## src/rtl/decoder_rr_arbiter4.sv

```systemverilog
`default_nettype none
// ============================================================================
// Module      : decoder_rr_arbiter4
// Description : Round-robin arbiter that owns a shared 2-to-4 decoder bank.
//               It drives the decoder selects and enable, and presents a
//               registered one-hot grant.
// Revision    : 1.0  initial release
// ============================================================================
module decoder_rr_arbiter4 #(
  parameter int MAX_HOLD = 4,
  parameter int CNT_W    = 4
) (
  input  logic       clk,
  input  logic       rst_n,
  input  logic [3:0] req,
  output logic       A,
  output logic       B,
  output logic       enable,
  output logic [3:0] gnt,
  output logic       busy
);

  typedef enum logic [1:0] {
    S_IDLE  = 2'd0,
    S_GRANT = 2'd1,
    S_GAP   = 2'd2
  } state_t;

  localparam logic [CNT_W-1:0] c_HOLD_LAST = CNT_W'(MAX_HOLD - 1);

  state_t           r_state;
  logic [1:0]       r_ptr;
  logic [CNT_W-1:0] r_hold;
  logic [1:0]       r_sel;
  logic             r_en;
  logic [3:0]       r_gnt;
  logic             r_busy;

  logic [1:0] w_win;
  logic [1:0] w_own;
  logic [3:0] w_others;
  logic       w_any;
  logic       w_release;
  logic       w_timeout;

  // Rotating priority search: the lowest offset from r_ptr wins.
  always_comb begin
    w_win = r_ptr;
    for (int i = 3; i >= 0; i--) begin
      if (req[2'(r_ptr + 2'(i))]) begin
        w_win = 2'(r_ptr + 2'(i));
      end
    end
  end

  assign w_any     = |req;
  assign w_own     = r_sel;
  assign w_others  = req & ~(4'b0001 << w_own);
  assign w_release = ~req[w_own];
  assign w_timeout = (r_hold == c_HOLD_LAST) && (|w_others);

  always_ff @(posedge clk or negedge rst_n) begin
    if (!rst_n) begin
      r_state <= S_IDLE;
      r_ptr   <= 2'd0;
      r_hold  <= '0;
      r_sel   <= 2'd0;
      r_en    <= 1'b0;
      r_gnt   <= 4'b0000;
      r_busy  <= 1'b0;
    end else begin
      case (r_state)
        S_IDLE, S_GAP: begin
          if (w_any) begin
            r_state <= S_GRANT;
            r_sel   <= w_win;
            r_gnt   <= 4'b0001 << w_win;
            r_en    <= 1'b1;
            r_hold  <= '0;
            r_busy  <= 1'b1;
          end else begin
            r_state <= S_IDLE;
            r_en    <= 1'b0;
            r_gnt   <= 4'b0000;
            r_busy  <= 1'b0;
          end
        end
        S_GRANT: begin
          if (w_release || w_timeout) begin
            // Break-before-make: selects hold, enable drops for one cycle.
            r_state <= S_GAP;
            r_en    <= 1'b0;
            r_gnt   <= 4'b0000;
            r_ptr   <= w_own + 2'd1;
            r_busy  <= 1'b1;
          end else if (r_hold != c_HOLD_LAST) begin
            r_hold <= r_hold + 1'b1;
          end
        end
        default: begin
          r_state <= S_IDLE;
          r_sel   <= 2'd0;
          r_en    <= 1'b0;
          r_gnt   <= 4'b0000;
          r_hold  <= '0;
          r_busy  <= 1'b0;
        end
      endcase
    end
  end

  assign A      = r_sel[1];
  assign B      = r_sel[0];
  assign enable = r_en;
  assign gnt    = r_gnt;
  assign busy   = r_busy;

endmodule
`default_nettype wire

```

## config.mk

```make
export PLATFORM = ihp-sg13g2
export DESIGN_NAME = decoder_rr_arbiter4
export DESIGN_NICKNAME = d
export VERILOG_FILES = /design/src/rtl/decoder_rr_arbiter4.sv
export SDC_FILE = /design/constraint.sdc
export NUM_CORES = 1
export LEC_CHECK = 0
export ABC_AREA = 1
export BUFFER_PORTS_ARGS = -buffer_cell sg13g2_buf_2
export CAP_MARGIN = 40
export CORE_MARGIN = 22
export CORE_UTILIZATION = 30
export CTS_CLUSTER_SIZE = 8
export DETAILED_ROUTE_END_ITERATION = 8
export MAX_ROUTING_LAYER = Metal4
export PLACE_DENSITY = 0.46
export SYNTH_ARGS = -nofsm -noshare
export SYNTH_HDL_FRONTEND = slang
export SYNTH_SLANG_ARGS = --single-unit
```

## constraint.sdc

```tcl
create_clock -name clk -period 3.05 [get_ports clk]
set_input_delay 0.4575 -clock clk [delete_from_list [all_inputs] [get_ports clk]]
set_output_delay 0.4575 -clock clk [all_outputs]
set_load 0.03 [all_outputs]
```

==> impl_metrics.py, run 1 <==
metrics = {
    "floorplanning": {
        "io_pins": 14,
        "chipHeight_um": 122,
        "core-area_um2": 5880,
        "die_w_um": 122,
        "row_count": 20,
        "start_util": 0.311,
        "die_area_um2": 14900,
        "tapcell.inserted": 0,
    },
    "routing": {
        "drc": 0,
        "routed_wl_mm": 3.38,
        "drt-initial-drc-count": 51,
        "dr_total_vias": 922,
        "wire_per_inst_um": 21.2,
        "via_per_inst": 5.76,
        "metal2_length_mm": 1.80,
        "metal4_length_um": 84,
        "metal3_length_mm": 1.50,
        "drtPass1Iterations": 4,
        "drtAntennaViolNets": 0,
    },
    "critical_path": {
        "worstSetupPathType": "reg -> reg",
        "cp-startpoint": "r_ptr[0]$_DFFE_PN0P_",
        "end_kind": "register",
        "r2r_start": "r_ptr[0]$_DFFE_PN0P_",
        "reg2reg_to": "gnt[2]$_DFFE_PN0P_",
        "setup.worst_path.start_class": "register",
        "required_ns": 3.12,
        "cp.arrival_ns": 1.35,
        "r2r.worst_path.cells": 11,
        "cp_max_fo": 8,
        "rrSetupSlack_ns": 1.76,
    },
    "synthesis": {
        "synth_nets": 144,
        "ys.warnings.count": 1,
        "syn_inst": 138,
        "seq_area_frac_synth": 0.401,
        "yosys_register_bits": 15,
        "synth_area_um2": 1830,
        "ys_types": 21,
        "syn_area_per_cell_um2": 13.3,
    },
    "cts": {
        "hold_buffers": 0,
        "cts_root_buf": "buf_4",
        "numCtsBuffers": 5,
        "cts_tree": "built",
        "clk_latency_ns": 0.18,
        "path_clk_slew_ns": 0.04,
        "cts_setup_buffers": 0,
        "clockBufferDepth": 2,
        "cts-htree-levels": 2,
        "cts_num_sinks": 15,
        "post_cts_resized": 0,
    },
    "finish": {
        "area_growth_pct": 9.81,
        "nets": 167,
        "diodes": 0,
        "drive_gt1_frac": 0.250,
    },
    "timing": {
        "maxSlewHeadroom": 0.899,
        "setup_viol": 0,
        "fin_worst_skew_ns": 0.00327,
        "tightest_slew_ns": 0.253,
        "timing_hold_violations_final": 0,
        "grt_setup_unrepaired": "no",
        "drv_fanout": 0,
        "finalCriticalPeriod_ns": 1.29,
        "fin_crit_sh": 0.422,
        "fin_setup_tns_ns": 0,
        "timing.final.ws_setup_ns": 1.76,
        "max_clock_freq_mhz": 777,
        "slew_violations": 0,
    },
    "power": {
        "switchingPower_w": 0.000404,
        "p_leak_nw": 248,
        "powerDensity_nw_per_um2": 496,
        "switching_share": 0.405,
        "intPower_w": 0.000593,
        "p_comb_frac": 0.474,
        "irDropWorstVdd_mv": 1.96,
        "p_seq_frac": 0.416,
        "clkPwrFrac": 0.109,
    },
    "grt": {
        "grt_pass1_vias": 960,
        "grt_start_max_net_pins": 9,
        "grt_pass1_wl_mm": 5.49,
        "grt_use_total": 0.0481,
        "antenna_found_initial": 0,
        "grt-ovfl-total": 0,
    },
    "hold_path": {
        "hp-class": "reg -> reg",
        "hold_start": "gnt[0]$_DFFE_PN0P_",
        "worstHoldEndpoint": "gnt[0]$_DFFE_PN0P_",
        "hold_depth": 2,
    },
    "status": {
        "status": "finished, final reports clean",
    },
    "placement": {
        "globalplace.congestion": 0.595,
        "portBuffers": 13,
        "dp_hpwl_mm": 2.67,
        "pre_cts_slack_ns": 1.64,
    },
    "run": {
        "drv_cap": 0,
    },
}
state kept, by name (all words and copies together), names as in the netlist:
name / count
gnt: 4
r_hold: 4
r_ptr: 2
r_sel: 2
r_state: 2
busy: 1
kinds of logic (layout without fill, tap and decap cells):
kind of cell,after synthesis,after routing,synth area share
xor gates and xnor gates,2,2,0.0159
AOI/OAI and AO/OA,17,17,0.0941
buffers and inverters,16,38,0.0783
DFF,15,15,0.401
and+or+nand+nor,88,88,0.410
power by group through the flow:
stage | Clock (W) | Combinational (W) | Sequential (W)
finish | 0.000109 | 0.000473 | 0.000415
floorplan | 0 | 0.000352 | 0.000442
global placement | 0 | 0.000469 | 0.000419
CTS | 0.000111 | 0.000477 | 0.000417
detailed placement | 0 | 0.000472 | 0.000420
global route | 0.000118 | 0.000533 | 0.000423
stage by stage:
step | area [µm²] | hold WS (ns) | std cells | power (W) | util
2_1_floorplan | 1830 | 0.277 | 138 | 0.000794 | -
3_3_place_gp | 1930 | 0.288 | 154 | 0.000887 | 0.329
3_5_place_dp | 1930 | 0.282 | 154 | 0.000892 | 0.329
4_1_cts | 2010 | 0.296 | 160 | 0.00101 | 0.342
5_1_grt | 2010 | 0.305 | 160 | 0.00107 | 0.342
6_report | 2010 | 0.294 | 160 | 0.000997 | 0.342
final cells by class:
class	instances	area, µm²
fill	405	3870
clock buffer	5	72.6
multi-input combinational	107	953
timing repair buffer	17	147
inverter	15	98.0
sequential	15	735
clock inverter	1	5.44
synth_stat cells, drive strengths merged:
cell type	number	area share
dfrbpq	15	0.40
o21ai	7	0.035
nor2	18	0.081
and2	1	0.0050
buf	1	0.025
nor3	5	0.025
nand2	48	0.21
xor2	1	0.0079
inv	15	0.054
xnor2	1	0.0079
a21oi	6	0.036
nor4	1	0.012
nand2b	1	0.0079
nand3	13	0.064
a22oi	4	0.024
nor2b	1	0.0069
worst max-delay path by stage:
stage                            endpoint  cells past startpoint
finish                 gnt[2]$_DFFE_PN0P_                     11
global route           gnt[0]$_DFFE_PN0P_                     11
CTS                    gnt[2]$_DFFE_PN0P_                     11
detailed placement  r_hold[0]$_DFFE_PN0P_                      9
global placement    r_hold[0]$_DFFE_PN0P_                      9
floorplan           r_hold[0]$_DFFE_PN0P_                      7
critical path: stages, from the launching register on:
cell,delay (ns)
dfrbpq_1,0.19
buf_1,0.24
nor2_1,0.10
nor3_1,0.17
nor2_1,0.10
nand2_2,0.04
nand2_2,0.06
nand2_2,0.04
nand2_1,0.06
nand2_2,0.05
nand3_1,0.08
nand2_1,0.05
per-layer routing:
metal	GRT usage	part of all wire	vias up
Metal5	-	0	-
Metal4	0	0.025	0
Metal1	-	-	504
Metal2	0.0885	0.53	398
Metal3	0.0539	0.44	20
layout by cell type, fill, tap and decap left out, drive strengths merged, types with 4 or more instances in the layout:
cell,n
nor3,5
a22oi,4
nand3,13
o21ai,7
nor2,18
a21oi,6
dfrbpq,15
nand2,48
buf,22
inv,16
Note: power is estimated with default switching activity, not from simulation.
==> run 2: changes to the inputs <==
- ABC_AREA: 1 -> 0
- clock period: 3.05 -> 1.3 ns (I/O delays scaled with it)
==> run 2 against run 1 <==
Compared with the run above:
- fmax rose by 8.8%
- critical path depth decreased by 6
- flip-flop and latch count did not move
- final area shrank 4.4%
- clock power is 140% higher
- first-iteration DRC count down 12%
- combinational power rose by 72%
- utilization fell by 0.90 points
- clock skew grew 0.0014 ns
- non-clock buffer count up 4
- count of clock-buffer cells in the layout did not move
- worst setup slack got worse by 1.6 ns
==> impl_metrics.py, run 2 <==
metrics = {
    "status": {
        "status": "finished, final reports clean",
    },
    "timing": {
        "tightest_slew_ns": 0.314,
        "setup_viol": 0,
        "finalCriticalPeriod_ns": 1.18,
        "drv_fanout": 0,
        "slew_violations": 0,
        "max_clock_freq_mhz": 845,
        "fin_worst_skew_ns": 0.00470,
        "grt_setup_unrepaired": "no",
        "fin_setup_tns_ns": 0,
        "timing_hold_violations_final": 0,
        "maxSlewHeadroom": 0.875,
        "fin_crit_sh": 0.911,
    },
    "critical_path": {
        "critPathMaxStageDelay_ns": 0.27,
        "worstSetupPathType": "reg -> reg",
        "worstPathCellList": "buf_1 > or3_1 > a21oi_1 > o21ai_1 > o21ai_1",
        "cp_max_fo": 7,
        "setup.worst_path.start_class": "register",
        "required_ns": 1.35,
        "critPathSlowestCell": "a21oi_1",
        "cp.arrival_ns": 1.23,
        "end_kind": "register",
        "cp_common_cell": "o21ai_1",
    },
    "routing": {
        "metal2_length_mm": 2.03,
        "drc": 0,
        "wire_per_inst_um": 26.5,
        "via_per_inst": 6.49,
        "drtAntennaViolNets": 0,
        "drtPass1Iterations": 4,
        "routed_wl_mm": 3.74,
        "metal4_length_um": 32,
        "metal3_length_mm": 1.68,
        "drt-initial-drc-count": 45,
        "dr_total_vias": 915,
    },
    "power": {
        "irDropWorstVdd_mv": 7.64,
        "p_leak_nw": 245,
        "total_power_w": 0.00206,
        "powerDensity_nw_per_um2": 1070,
    },
    "floorplanning": {
        "row_count": 20,
        "die_w_um": 120,
        "io_pins": 14,
        "start_util": 0.304,
        "core-area_um2": 5770,
        "chipHeight_um": 120,
        "tapcell.inserted": 0,
        "die_area_um2": 14500,
    },
    "cts": {
        "cts_root_buf": "buf_4",
        "post_cts_resized": 0,
        "cts_num_sinks": 15,
        "cts-htree-levels": 2,
        "cts_setup_buffers": 0,
        "hold_buffers": 0,
        "path_clk_slew_ns": 0.04,
        "numCtsBuffers": 5,
        "clk_latency_ns": 0.18,
        "clockBufferDepth": 2,
        "cts_tree": "built",
    },
    "synthesis": {
        "yosysTopAreaCell": "dfrbpq_1",
        "synth_top_area_share": 0.419,
        "synth_nets": 124,
        "ys.warnings.count": 1,
        "seq_area_frac_synth": 0.419,
        "synth_area_um2": 1750,
        "synthTopCellsByArea": "dfrbpq_1 (42%), o21ai_1 (9.3%), a21oi_1 (6.2%)",
        "syn_area_per_cell_um2": 14.9,
        "yosysMostFrequentCell": "o21ai_1",
        "ys.flop_type": "dfrbpq_1",
        "netlist_top_cells_count": "o21ai_1 (18), dfrbpq_1 (15), a21oi_1 (12)",
        "syn_inst": 118,
        "yosys_register_bits": 15,
        "ys_types": 27,
    },
    "finish": {
        "utilization": 0.333,
        "area_growth_pct": 9.63,
        "diodes": 0,
        "final_common_cell": "o21ai_1",
        "final_cell_mix": "o21ai_1 (18), dfrbpq_1 (15), buf_2 (13)",
        "nets": 148,
        "drive_gt1_frac": 0.170,
        "n_fill_cell": 398,
    },
    "placement": {
        "globalplace.congestion": 0.616,
        "dp_hpwl_mm": 2.85,
        "portBuffers": 13,
    },
    "grt": {
        "grt_pass1_wl_mm": 6.03,
        "grt_start_max_net_pins": 9,
        "antenna_found_initial": 0,
        "grt_pass1_vias": 969,
        "grt_use_total": 0.0539,
        "grt-ovfl-total": 0,
    },
    "hold_path": {
        "hp-class": "in -> async",
    },
    "run": {
        "drv_cap": 0,
    },
}
==> run 2: cell count changes in the layout (fill, tap and decap cells not counted), sizes merged, moves of 4 or more <==
cell   before  now
inv        16   11
o21ai       7   18
or2         0    5
nand2      48    3
nand3      13    9
nor2       18   11
nand4       0    5
a21oi       6   13
buf        22   26
==> run 2: cell type report <==
type	count	area, µm²	share of cell area
Clock inverter	1	5.44	0.00283
Inverter	10	54.4	0.0283
Clock buffer	5	72.6	0.0378
Timing Repair Buffer	21	176	0.0916
Sequential cell	15	735	0.382
Multi-Input combinational cell	89	878	0.457
==> run 2: power by group <==
part           internal [W]  switching (W)
logic              0.000321       0.000493
registers          0.000869       0.000117
clock network      0.000143       0.000116
total               0.00133       0.000725
==> run 2: worst paths after layout <==
kind / from / to / slack [ns] / depth (start not counted)
worst max-delay path: r_sel[1]$_DFFE_PN0P_ / gnt[1]$_DFFE_PN0P_ / 0.12 / 5
worst min-delay path: rst_n / busy$_DFFE_PN0P_ / 0.24 / 1
worst max register to register: r_sel[1]$_DFFE_PN0P_ / gnt[1]$_DFFE_PN0P_ / 0.12 / 5
worst min register to register: r_hold[1]$_DFFE_PN0P_ / r_hold[1]$_DFFE_PN0P_ / 0.31 / 2
max in group asynchronous: rst_n / gnt[1]$_DFFE_PN0P_ / 0.79 / 2
min in group clk: r_hold[1]$_DFFE_PN0P_ / r_hold[1]$_DFFE_PN0P_ / 0.31 / 2
==> run 2: logic make-up (layout without fill, tap and decap cells) <==
| logic type | Yosys count | in the layout | share of synthesized area |
|---|---|---|---|
| AND/OR/NAND/NOR | 49 | 49 | 0.263 |
| AO/OA/AOI/OAI | 39 | 39 | 0.216 |
| flip-flops | 15 | 15 | 0.419 |
| buffers and inverters | 14 | 37 | 0.0797 |
| multiplexers | 1 | 1 | 0.0217 |
==> run 2: critical path, delay by kind of cell, from the launching register on <==
kind / cells / cell delay [ns]
buffers and inverters: 1 / 0.12
AO/OA/AOI/OAI: 3 / 0.56
flip-flops: 1 / 0.21
AND/OR/NAND/NOR: 1 / 0.16
==> run 2: per-stage QoR <==
step           worst slack [ns]  hold slack, ns  instance area, µm²  instances
5_1_grt                 0.00434           0.238                1920        141
3_3_place_gp              0.109           0.293                1840        135
2_1_floorplan             0.178           0.281                1750        118
3_5_place_dp              0.128           0.297                1840        135
6_report                  0.116           0.239                1920        141
4_1_cts                   0.101           0.232                1920        141
==> run 2: layer usage <==
metal   vias to the layer above  global-route usage  share of wire
Metal1                      476                   -              -
Metal3                       12              0.0660           0.45
Metal4                        0                   0         0.0086
Metal2                      427              0.0916           0.54
Metal5                        -                   -              0
